**src/rtl/countdown_pkg.sv**
```systemverilog
// Shared op-codes and state encoding for the countdown sequencer.
package countdown_pkg;

    // Command op-codes carried on cmd_op
    localparam logic [1:0] OP_START  = 2'b00;
    localparam logic [1:0] OP_PAUSE  = 2'b01;
    localparam logic [1:0] OP_RESUME = 2'b10;
    localparam logic [1:0] OP_ABORT  = 2'b11;

    // Sequencer states
    typedef enum logic [1:0] {
        ST_IDLE  = 2'b00,
        ST_RUN   = 2'b01,
        ST_PAUSE = 2'b10,
        ST_DONE  = 2'b11
    } state_t;

endpackage

```
**src/rtl/countdown_sequencer_tick_gen.sv**
```systemverilog
// Prescaler producing a one-cycle count tick every PRESCALE enabled cycles.
// The count is frozen while enable is low, so a pause resumes mid-period.
module tick_gen #(
    parameter int PRESCALE = 1
) (
    input  logic clk,
    input  logic rst_n,
    input  logic en,
    input  logic clr,
    output logic tick
);
    import countdown_pkg::*;

    localparam int PW = (PRESCALE > 1) ? $clog2(PRESCALE) : 1;
    localparam logic [PW-1:0] LAST = PW'(PRESCALE - 1);

    logic [PW-1:0] psc_q;
    logic [PW-1:0] psc_d;

    // Tick is asserted on the last prescaler step of an enabled cycle
    always_comb begin
        tick = en && (psc_q == LAST);
    end

    // Next prescaler value: clear wins, wrap after the tick, otherwise hold
    always_comb begin
        psc_d = psc_q;
        if (clr) begin
            psc_d = '0;
        end else if (en) begin
            if (psc_q == LAST) begin
                psc_d = '0;
            end else begin
                psc_d = psc_q + PW'(1);
            end
        end else begin
            psc_d = psc_q;
        end
    end

    // Prescaler register
    always_ff @(posedge clk or negedge rst_n) begin
        if (!rst_n) begin
            psc_q <= '0;
        end else begin
            psc_q <= psc_d;
        end
    end

endmodule

```
**src/rtl/countdown_sequencer.sv**
```systemverilog
// Command-driven down-counter sequencer: START/PAUSE/RESUME/ABORT commands,
// prescaled decrement, terminal-count pulse, one-shot or auto-reload runs.
// Every output is a register; command effects appear one cycle after accept.
module countdown_sequencer #(
    parameter int WIDTH    = 6,
    parameter int PRESCALE = 1
) (
    input  logic             clk,
    input  logic             rst_n,
    input  logic             cmd_valid,
    output logic             cmd_ready,
    input  logic [1:0]       cmd_op,
    input  logic [WIDTH-1:0] cmd_value,
    input  logic             cmd_periodic,
    output logic [WIDTH-1:0] count,
    output logic             busy,
    output logic             expired,
    output logic             tc_pulse,
    output logic             err_pulse
);
    import countdown_pkg::*;

    localparam logic [WIDTH-1:0] ONE = WIDTH'(1);

    state_t           state_q, state_d;
    logic [WIDTH-1:0] count_q, count_d;
    logic [WIDTH-1:0] reload_q, reload_d;
    logic             periodic_q, periodic_d;
    logic             tc_q, tc_d;
    logic             err_q, err_d;
    logic             busy_q, expired_q, ready_q;

    logic             cmd_accept_s;
    logic             tick_s;
    logic             tick_en_s;
    logic             tick_clr_s;

    // Command handshake and prescaler control; a coincident command
    // also freezes the prescaler so the discarded tick is not lost mid-period
    always_comb begin
        cmd_accept_s = cmd_valid && ready_q;
        tick_en_s    = (state_q == ST_RUN) && !cmd_accept_s;
        tick_clr_s   = cmd_accept_s && (cmd_op == OP_START);
    end

    tick_gen #(
        .PRESCALE (PRESCALE)
    ) u_tick_gen (
        .clk   (clk),
        .rst_n (rst_n),
        .en    (tick_en_s),
        .clr   (tick_clr_s),
        .tick  (tick_s)
    );

    // Next-state logic: accepted commands take priority over a tick
    always_comb begin
        state_d    = state_q;
        count_d    = count_q;
        reload_d   = reload_q;
        periodic_d = periodic_q;
        tc_d       = 1'b0;
        err_d      = 1'b0;
        if (cmd_accept_s) begin
            case (cmd_op)
                OP_START: begin
                    if (cmd_value == '0) begin
                        err_d   = 1'b1;
                        state_d = ST_IDLE;
                        count_d = '0;
                    end else begin
                        count_d    = cmd_value;
                        reload_d   = cmd_value;
                        periodic_d = cmd_periodic;
                        state_d    = ST_RUN;
                    end
                end
                OP_PAUSE: begin
                    if (state_q == ST_RUN) begin
                        state_d = ST_PAUSE;
                    end else begin
                        err_d = 1'b1;
                    end
                end
                OP_RESUME: begin
                    if (state_q == ST_PAUSE) begin
                        state_d = ST_RUN;
                    end else begin
                        err_d = 1'b1;
                    end
                end
                OP_ABORT: begin
                    state_d = ST_IDLE;
                    count_d = '0;
                end
                default: begin
                    err_d = 1'b1;
                end
            endcase
        end else if (tick_s) begin
            if (count_q > ONE) begin
                count_d = count_q - ONE;
            end else if (count_q == ONE) begin
                tc_d = 1'b1;
                if (periodic_q) begin
                    count_d = reload_q;
                end else begin
                    count_d = '0;
                    state_d = ST_DONE;
                end
            end else begin
                // A zero count in RUN cannot be reached; park safely in IDLE
                state_d = ST_IDLE;
            end
        end else begin
            state_d = state_q;
        end
    end

    // State, datapath and registered status outputs
    always_ff @(posedge clk or negedge rst_n) begin
        if (!rst_n) begin
            state_q    <= ST_IDLE;
            count_q    <= '0;
            reload_q   <= '0;
            periodic_q <= 1'b0;
            tc_q       <= 1'b0;
            err_q      <= 1'b0;
            busy_q     <= 1'b0;
            expired_q  <= 1'b0;
            ready_q    <= 1'b0;
        end else begin
            state_q    <= state_d;
            count_q    <= count_d;
            reload_q   <= reload_d;
            periodic_q <= periodic_d;
            tc_q       <= tc_d;
            err_q      <= err_d;
            busy_q     <= (state_d == ST_RUN) || (state_d == ST_PAUSE);
            expired_q  <= (state_d == ST_DONE);
            ready_q    <= 1'b1;
        end
    end

    // Output mapping
    always_comb begin
        cmd_ready = ready_q;
        count     = count_q;
        busy      = busy_q;
        expired   = expired_q;
        tc_pulse  = tc_q;
        err_pulse = err_q;
    end

endmodule

```
**config.mk**
```make
export PLATFORM = ihp-sg13g2
export DESIGN_NAME = countdown_sequencer
export DESIGN_NICKNAME = d
export VERILOG_FILES = /design/src/rtl/countdown_pkg.sv /design/src/rtl/countdown_sequencer_tick_gen.sv /design/src/rtl/countdown_sequencer.sv
export SDC_FILE = /design/constraint.sdc
export NUM_CORES = 1
export LEC_CHECK = 0
export ABC_AREA = 1
export BUFFER_PORTS_ARGS = -buffer_cell sg13g2_buf_2
export CORE_AREA = 30 30 93 96
export CTS_CLUSTER_SIZE = 5
export DETAILED_ROUTE_END_ITERATION = 6
export DIE_AREA = 0 0 123 126
export GPL_TIMING_DRIVEN = 0
export HOLD_SLACK_MARGIN = 0.06
export PLACE_DENSITY = 0.82
export SYNTH_ARGS = -nofsm -noshare
export SYNTH_HDL_FRONTEND = slang
export SYNTH_SLANG_ARGS = --single-unit
```
**constraint.sdc**
```tcl
create_clock -name clk -period 1 [get_ports clk]
set_input_delay 0.15 -clock clk [delete_from_list [all_inputs] [get_ports clk]]
set_output_delay 0.15 -clock clk [all_outputs]
set_load 0.05 [all_outputs]
```
==> impl_metrics.json, run 1 <==
{
  "timing.rr.end": "busy",
  "synth_seq_cells": 20,
  "detailed_place_hpwl_mm": 3.28,
  "pwr-share-clk_pct": 11.3,
  "r2r-start": "count[2]",
  "cts_tree": "done",
  "drv_slew": 0,
  "post_drt_wl_per_cell_um": 21.3,
  "clk_latency_ns": 0.20,
  "cap_violations": 0,
  "most-common-layout-cells": "buf_2, nor2_1, buf_1, nand2_1, inv_1",
  "pin_count": 23,
  "clock-sinks": 20,
  "ys_seq_area_share_pct": 46.8,
  "n_tap_cell": 0,
  "drc": 0,
  "dr.first_iter.drc_count": 128,
  "cp_data_arrival_time_ns": 1.10,
  "combPwrFrac_pct": 35.6,
  "start_util_pct": 52.2,
  "clock_path_buffers": 2,
  "grt_pass1_wl_mm": 6.45,
  "syn-instance-count": 155,
  "leakagePower_nw": 99.9,
  "first_pass_iters": 4,
  "max_freq_mhz": 981,
  "ys_warn_count": 1,
  "fin_nets": 221,
  "routabilityCongestion": 0.485,
  "die_h_um": 126,
  "final_hold_viol_count": 0,
  "status": "finished, violations left",
  "hold_path_end": "periodic_q",
  "placed_cell_area_mm2": 0.00234,
  "critPathMaxFanout": 5,
  "criticalPathCategory": "reg2reg",
  "vias": 1174,
  "drive_gt1_share_pct": 31.4,
  "power_density_mw_per_mm2": 1020,
  "die_w_um": 123,
  "first_global_vias": 1076,
  "synth_compound_area_share_pct": 13.9,
  "metal4_usage_pct": 0,
  "clkTransAtPathRegs_ns": 0.07,
  "synth_comb_area_leader": "simple AND/OR/NAND/NOR gates",
  "row_count": 17,
  "clockRootBuffer": "buf_2",
  "holdWs_ns": 0.112,
  "pre_cts_ws_ns": -0.181,
  "synth_xor_area_share_pct": 0.694,
  "wirelength_mm": 4.47,
  "r2r_setup_slack_ns": -0.02,
  "core_area_mm2": 0.00401,
  "grt_max_degree": 9,
  "critPathRequiredTime_ns": 1.08,
  "cp-end-kind": "flip-flop",
  "layout_commonest_cell": "buf_2",
  "slew_headroom_pct": 90.0,
  "grtUsagemetal3_pct": 5.65,
  "cts_buffers": 5,
  "yosys.area_share.simple_pct": 30.4,
  "cts.htree.levels": 2,
  "synth_ff_type": "dfrbpq_1",
  "use_metal2_pct": 9.77,
  "via_per_inst": 5.59,
  "cts_hold_buf": 0,
  "drv_fanout": 0,
  "post-route-min-period_ns": 1.02,
  "vdd_ir_drop_max_v": 0.00451,
  "switching_share_pct": 33.2,
  "setup_ws_ns": -0.0193,
  "yosysUniqueCellTypes": 20,
  "antenna_found_initial": 0,
  "violations": "setup timing",
  "top_usage_layer": "Metal2",
  "hold_depth": 3,
  "tightest_slew_ns": 0.252,
  "ant_nets": 0,
  "hold_path_class": "in2reg",
  "grtUsageTotal_pct": 3.72,
  "syn-num-nets": 167,
  "skew_ns": 0.00660,
  "hp-start": "cmd_periodic",
  "seqPwrFrac_pct": 53.1,
  "numPortBuffers": 22,
  "dieArea_mm2": 0.0155,
  "start_kind": "flip-flop",
  "grt_overflow_total": 0,
  "reg2regPathDepth": 10,
  "setup_viol": 2,
  "insertedDiodeCount": 0,
  "rsz0062_at_grt": "yes",
  "p_int_mw": 1.85,
  "fillers": 199,
  "switchingPower_mw": 0.919,
  "syn_area_mm2": 0.00209,
  "synth_mux_area_share_pct": 0,
  "syn_avg_cell_area_um2": 13.5,
  "finalInstanceArea_mm2": 0.00272,
  "syn_to_final_growth_pct": 29.8,
  "period_share_pct": 102
}
[power by group through the flow]
stage	clock network [mW]	logic, mW	registers (mW)
after floorplan	0	0.408	1.71
after global placement	0	0.841	1.50
after detailed placement	0	0.866	1.51
after CTS	0.317	0.888	1.49
after global routing	0.342	1.08	1.49
final	0.313	0.986	1.47
[metrics by stage]
step,setup TNS (ns),util [%],power (mW),cells
6_report,-0.0205,67.7,2.77,210
5_1_grt,-0.585,67.7,2.91,210
4_1_cts,0,62.1,2.70,197
3_5_place_dp,-1.77,58.3,2.38,182
3_3_place_gp,0,57.4,2.34,177
2_1_floorplan,0,-,2.12,155
[cell usage after synthesis (2+ instances only)]
library cell,number,share of area [%]
a21oi_1,10,4.3
nor2_1,24,8.3
nand3_1,7,3.0
nor2_2,3,1.6
nand2_1,28,9.7
nor3_1,3,1.3
o21ai_1,16,6.9
a22oi_1,5,2.6
dfrbpq_1,20,47
nand2_2,8,4.2
inv_1,21,5.5
and2_1,2,0.87
[routing by layer]
metal	up-vias	wire length [µm]
Metal3	45	1790
Metal4	0	224
Metal2	515	2450
Metal1	614	-
Metal5	-	0
[worst max path at each step]
stage                    from     endpoint  slack (ns)  cells after the start
global route         count[1]         busy       -0.09                     10
CTS                 cmd_ready     count[5]       0.002                     10
floorplan           cmd_ready   periodic_q        0.03                      7
finish               count[2]         busy       -0.02                     10
global placement     count[3]     count[5]        0.02                      9
detailed placement  cmd_valid  reload_q[5]       -0.18                      9
[what timing repair did]
item | CTS | global route
endpoints found under the hold margin | 0 | 0
setup buffers | 7 | 13
resized for setup | 8 | 16
pin swaps | 3 | 7
setup endpoints to repair | 15 | 10
[cell families (layout without fill, tap and decap cells)]
| logic type | count (synthesis) | after routing |
|---|---|---|
| AO/OA/AOI/OAI | 31 | 31 |
| buffers and inverters | 24 | 79 |
| AND/OR/NAND/NOR | 78 | 78 |
| flip-flops | 20 | 20 |
| other | 1 | 1 |
| XOR/XNOR | 1 | 1 |
[flip-flops by register name, summed over array words and instances (netlist names)]
register,flops
state_q,2
cmd_ready,1
expired,1
count,6
err_pulse,1
tc_pulse,1
busy,1
periodic_q,1
reload_q,6
[area by class of cell]
| class | instances | area, µm² | area share [%] |
|---|---|---|---|
| buffer | 2 | 47.2 | 1.74 |
| tie | 1 | 7.26 | 0.267 |
| multi-input combinational | 110 | 974 | 35.9 |
| clock buffer | 8 | 67.1 | 2.47 |
| inverter | 22 | 131 | 4.81 |
| timing repair buffer | 47 | 499 | 18.4 |
| sequential | 20 | 991 | 36.5 |
[worst max-delay path, stage by stage, from the launching register on]
cell      delay (ns)
dfrbpq_2        0.21
nor2_2          0.07
nand2_2         0.06
nor2b_2         0.11
buf_2           0.12
nand3_1         0.08
nand2_1         0.06
nand2_2         0.08
inv_2           0.04
nand2_2         0.04
nand2_1         0.03
Power figures use the tool's default switching activity.
==> run 2, diff against run 1 <==
--- a/config.mk
+++ b/config.mk
@@ -7,13 +7,13 @@
 export LEC_CHECK = 0
 export ABC_AREA = 1
 export BUFFER_PORTS_ARGS = -buffer_cell sg13g2_buf_2
-export CORE_AREA = 30 30 93 96
+export CORE_MARGIN = 30
+export CORE_UTILIZATION = 54
 export CTS_CLUSTER_SIZE = 5
 export DETAILED_ROUTE_END_ITERATION = 6
-export DIE_AREA = 0 0 123 126
 export GPL_TIMING_DRIVEN = 0
 export HOLD_SLACK_MARGIN = 0.06
-export PLACE_DENSITY = 0.82
+export PLACE_DENSITY = 0.83
 export SYNTH_ARGS = -nofsm -noshare
 export SYNTH_HDL_FRONTEND = slang
 export SYNTH_SLANG_ARGS = --single-unit
==> impl_metrics.json, run 2 (same netlist as run 1, synthesis figures left out) <==
{
  "status": "finished, violations left",
  "violations": "setup timing",
  "syn_to_final_growth_pct": 34.0,
  "cp_data_arrival_time_ns": 1.11,
  "path_delay_family": "simple AND/OR/NAND/NOR gates",
  "combPwrFrac_pct": 37.6,
  "clock_path_buffers": 2,
  "grt_max_degree": 9,
  "path_common_cell": "buf_1",
  "die_w_um": 122,
  "worst-path-buf-inv": 3,
  "setup_ws_ns": -0.0224,
  "drv_fanout": 0,
  "antenna_found_initial": 0,
  "first_global_vias": 1145,
  "critPathRequiredTime_ns": 1.08,
  "cts_tree": "done",
  "multiInputGateArea_um2": 991,
  "core_area_mm2": 0.00374,
  "most-common-layout-cells": "buf_2, buf_1, nand2_1, nor2_1, inv_1",
  "cts_buffers": 5,
  "grt_pass1_wl_mm": 6.97,
  "layout_commonest_cell": "buf_2",
  "hold_path_class": "in2reg",
  "criticalPathCategory": "reg2reg",
  "p_int_mw": 1.87,
  "numPortBuffers": 22,
  "wirelength_mm": 5.11,
  "seqPwrFrac_pct": 51.5,
  "drv_slew": 0,
  "clk_latency_ns": 0.20,
  "pin_count": 23,
  "cts_hold_buf": 0,
  "crit_chain": "nand2_2, inv_4, buf_1, nand3_1, buf_1, a22oi_1, a21oi_1",
  "fillers": 168,
  "period_share_pct": 102,
  "drc": 0,
  "grt_overflow_total": 0,
  "dieArea_mm2": 0.0149,
  "seqCellArea_um2": 991,
  "start_kind": "flip-flop",
  "cts.htree.levels": 2,
  "critPathMaxFanout": 4,
  "tightest_slew_ns": 0.233,
  "n_tap_cell": 0,
  "routabilityCongestion": 0.493,
  "grtUsageTotal_pct": 4.37,
  "drive_gt1_share_pct": 32.3,
  "final_hold_viol_count": 0,
  "clock-sinks": 20,
  "cp_slowest_cell": "dfrbpq_2",
  "fin_nets": 234,
  "skew_ns": 0.00953,
  "setup_viol": 5,
  "pwr-share-clk_pct": 11.0,
  "switchingPower_mw": 0.979,
  "first_pass_iters": 4,
  "via_per_inst": 5.77,
  "switching_share_pct": 34.3,
  "vias": 1287,
  "leakagePower_nw": 79.3,
  "post-route-min-period_ns": 1.02,
  "detailed_place_hpwl_mm": 3.37,
  "clockRootBuffer": "buf_2",
  "ant_nets": 0,
  "slew_headroom_pct": 90.7,
  "cp-end-kind": "flip-flop",
  "insertedDiodeCount": 0,
  "rsz0062_at_grt": "yes",
  "dr.first_iter.drc_count": 112,
  "row_count": 16,
  "vdd_ir_drop_max_v": 0.00920,
  "slowest_delay_ns": 0.20,
  "layout.cells.non_filler": 223,
  "max_freq_mhz": 978,
  "post-place-cells": 182,
  "finalPower_mw": 2.85,
  "post_drt_wl_per_cell_um": 22.9,
  "cap_violations": 0,
  "die_h_um": 122,
  "clkTransAtPathRegs_ns": 0.07,
  "power_density_mw_per_mm2": 1020,
  "start_util_pct": 55.9
}
## run 2: worst register-to-register path, stage delays in order (launching register included)
cell and delay [ns]:
dfrbpq_2 0.20, nand2_2 0.08, inv_4 0.04, buf_1 0.08, nand3_1 0.16, buf_1 0.12
a22oi_1 0.11, a21oi_1 0.10
## run 2: worst paths after layout
| check | startpoint | end | slack (ns) | cells after the start |
|---|---|---|---|---|
| worst max register to register | cmd_ready | count[4] | -0.02 | 7 |
| worst max-delay path | cmd_ready | count[4] | -0.02 | 7 |
| min in group asynchronous | rst_n | state_q[1] | 0.31 | 2 |
| worst min register to register | count[5] | count[5] | 0.31 | 2 |
| max in group asynchronous | rst_n | count[2] | 0.39 | 3 |
| worst min-delay path | cmd_periodic | periodic_q | 0.10 | 3 |
## run 2: routing by layer
metal / routed length [µm] / global-route usage (%) / part of all wire, %
Metal5: 27 / 0 / 0.53
Metal3: 2100 / 6.58 / 41
Metal4: 449 / 0 / 8.8
Metal2: 2540 / 11.5 / 50
## run 2: power by group through the flow
stage | combinational [mW] | sequential (mW) | clock, mW
6_report | 1.07 | 1.47 | 0.313
5_1_grt | 1.16 | 1.48 | 0.348
4_1_cts | 0.949 | 1.47 | 0.318
3_5_place_dp | 0.876 | 1.51 | 0
3_3_place_gp | 0.839 | 1.49 | 0
2_1_floorplan | 0.408 | 1.71 | 0
## run 2: area by class of cell
class	instances	area share, %
sequential	20	35.3
buffer	2	1.68
tie	1	0.259
inverter	22	4.66
clock buffer	8	2.39
timing repair buffer	60	20.3
multi-input combinational	110	35.3
## run 2: stage by stage
stage	TNS, ns	instance area [µm²]	util (%)	hold WS, ns	worst slack, ns
CTS	0	2540	67.9	0.101	0.00416
finish	-0.0713	2800	74.9	0.103	-0.0224
global route	-0.686	2800	74.9	0.0933	-0.108
detailed placement	-1.90	2340	62.5	0.297	-0.166
floorplan	0	2100	-	0.247	0.0315
global placement	0	2300	61.5	0.288	0.0192
## run 2: what timing repair did
item	in CTS	in global routing
gates cloned	0	0
resized for setup	10	18
hold endpoints to repair	0	0
setup buffers	12	21
endpoints found under the setup margin	15	15
pin swaps	3	10
==> run 3, diff against run 2 <==
==> constraint.sdc (replaced) <==
create_clock -name clk -period 1.2 [get_ports clk]
set_input_delay 0.18 -clock clk [delete_from_list [all_inputs] [get_ports clk]]
set_output_delay 0.18 -clock clk [all_outputs]
set_load 0.05 [all_outputs]
==> impl_metrics.json, run 3 (same netlist as run 1, synthesis figures left out) <==
{
  "max_freq_mhz": 900,
  "drt-metal2-wl_mm": 2.11,
  "setup_ws_ns": 0.0892,
  "routabilityCongestion": 0.493,
  "placed_cell_area_mm2": 0.00233,
  "start_kind": "flip-flop",
  "row_count": 16,
  "drv_slew": 0,
  "tns_ns": 0,
  "grt_pass1_wl_mm": 6.23,
  "vdd_ir_drop_max_v": 0.00503,
  "critPathRequiredTime_ns": 1.28,
  "numPortBuffers": 22,
  "cp_data_arrival_time_ns": 1.19,
  "wl_metal3_mm": 1.93,
  "layout_commonest_cell": "buf_2",
  "cts.htree.levels": 2,
  "first_global_vias": 1043,
  "first_pass_iters": 4,
  "cts_hold_buf": 0,
  "clock_path_buffers": 2,
  "drive_gt1_share_pct": 23.2,
  "cap_violations": 0,
  "tightest_slew_ns": 0.239,
  "cp-end-kind": "flip-flop",
  "antenna_found_initial": 0,
  "clockRootBuffer": "buf_2",
  "final_hold_viol_count": 0,
  "detailed_place_hpwl_mm": 3.26,
  "grtUsageTotal_pct": 3.92,
  "leakagePower_nw": 94.4,
  "via_per_inst": 5.92,
  "dieArea_mm2": 0.0149,
  "skew_ns": 0.0133,
  "drc": 0,
  "vias": 1125,
  "post_drt_wl_per_cell_um": 22.4,
  "die_h_um": 122,
  "clk_latency_ns": 0.20,
  "clock-sinks": 20,
  "pin_count": 23,
  "critPathMaxFanout": 8,
  "cts_buffers": 5,
  "core_area_mm2": 0.00374,
  "finalInstanceArea_mm2": 0.00240,
  "start_util_pct": 55.9,
  "pre_cts_ws_ns": 0.0144,
  "rsz0062_at_grt": "no",
  "ant_nets": 0,
  "clkTransAtPathRegs_ns": 0.07,
  "fin_nets": 204,
  "wirelength_mm": 4.25,
  "syn_to_final_growth_pct": 14.7,
  "most-common-layout-cells": "buf_2, nand2_1, nor2_1, inv_1, dfrbpq_1",
  "n_tap_cell": 0,
  "power_density_mw_per_mm2": 910,
  "holdWs_ns": 0.139,
  "insertedDiodeCount": 0,
  "finalPower_mw": 2.18,
  "setup_viol": 0,
  "cts_tree": "done",
  "status": "complete, no violations",
  "post-route-min-period_ns": 1.11,
  "slew_headroom_pct": 90.5,
  "grt_max_degree": 9,
  "period_share_pct": 92.6,
  "drv_fanout": 0,
  "die_w_um": 122,
  "hold_path_class": "in2reg",
  "grt_overflow_total": 0,
  "criticalPathCategory": "reg2reg",
  "metal4_length_um": 201,
  "dr.first_iter.drc_count": 94
}
## run 3: changes by cell type in the layout (fill, tap and decap cells not counted), sizes merged
cell,change
buf,-33
## run 3: final cells by class
type                       count  area [µm²]
fill                         214        1350
multi-input combinational    110         942
clock buffer                   5        45.4
buffer                         2        38.1
tie                            1        7.26
timing repair buffer          30         261
inverter                      22         125
sequential                    20         980
## run 3: per-stage QoR
| stage | cells | util (%) |
|---|---|---|
| after CTS | 187 | 63.4 |
| after detailed placement | 182 | 62.2 |
| after global routing | 190 | 64.1 |
| after global placement | 177 | 61.2 |
| after floorplan | 155 | - |
| final | 190 | 64.1 |
## run 3: power breakdown
group / internal (mW) / switching [mW]
Sequential: 1.12 / 0.0964
Clock: 0.0832 / 0.148
Combinational: 0.237 / 0.495
## run 3: worst paths after layout
path	startpoint	endpoint	slack, ns	cells past startpoint
min	cmd_periodic	periodic_q	0.14	3
max	cmd_ready	reload_q[5]	0.09	8
max in group asynchronous	rst_n	err_pulse	0.56	3
min reg2reg	count[5]	count[5]	0.32	2
max reg2reg	cmd_ready	reload_q[5]	0.09	8
min in group asynchronous	rst_n	state_q[1]	0.34	2
## run 3: worst max-delay path: stages (launching register included)
cell	delay (ns)
dfrbpq_1	0.21
nand2_2	0.09
inv_4	0.05
nand3_1	0.13
nor2_2	0.14
buf_4	0.14
buf_2	0.12
nand2_1	0.07
o21ai_1	0.04
## run 3: what timing repair did
item	in CTS	in global routing
resized for setup	0	2
setup buffers	0	3
setup endpoints to repair	0	11
endpoints found under the hold margin	0	0
## run 3: per-layer routing
metal   GRT usage (%)  share of wire, %  vias to the layer above
Metal1              -                 -                      578
Metal2           9.79                50                      497
Metal3           6.28                45                       50
Metal4              0               4.7                        0
Metal5              0                 0                        -
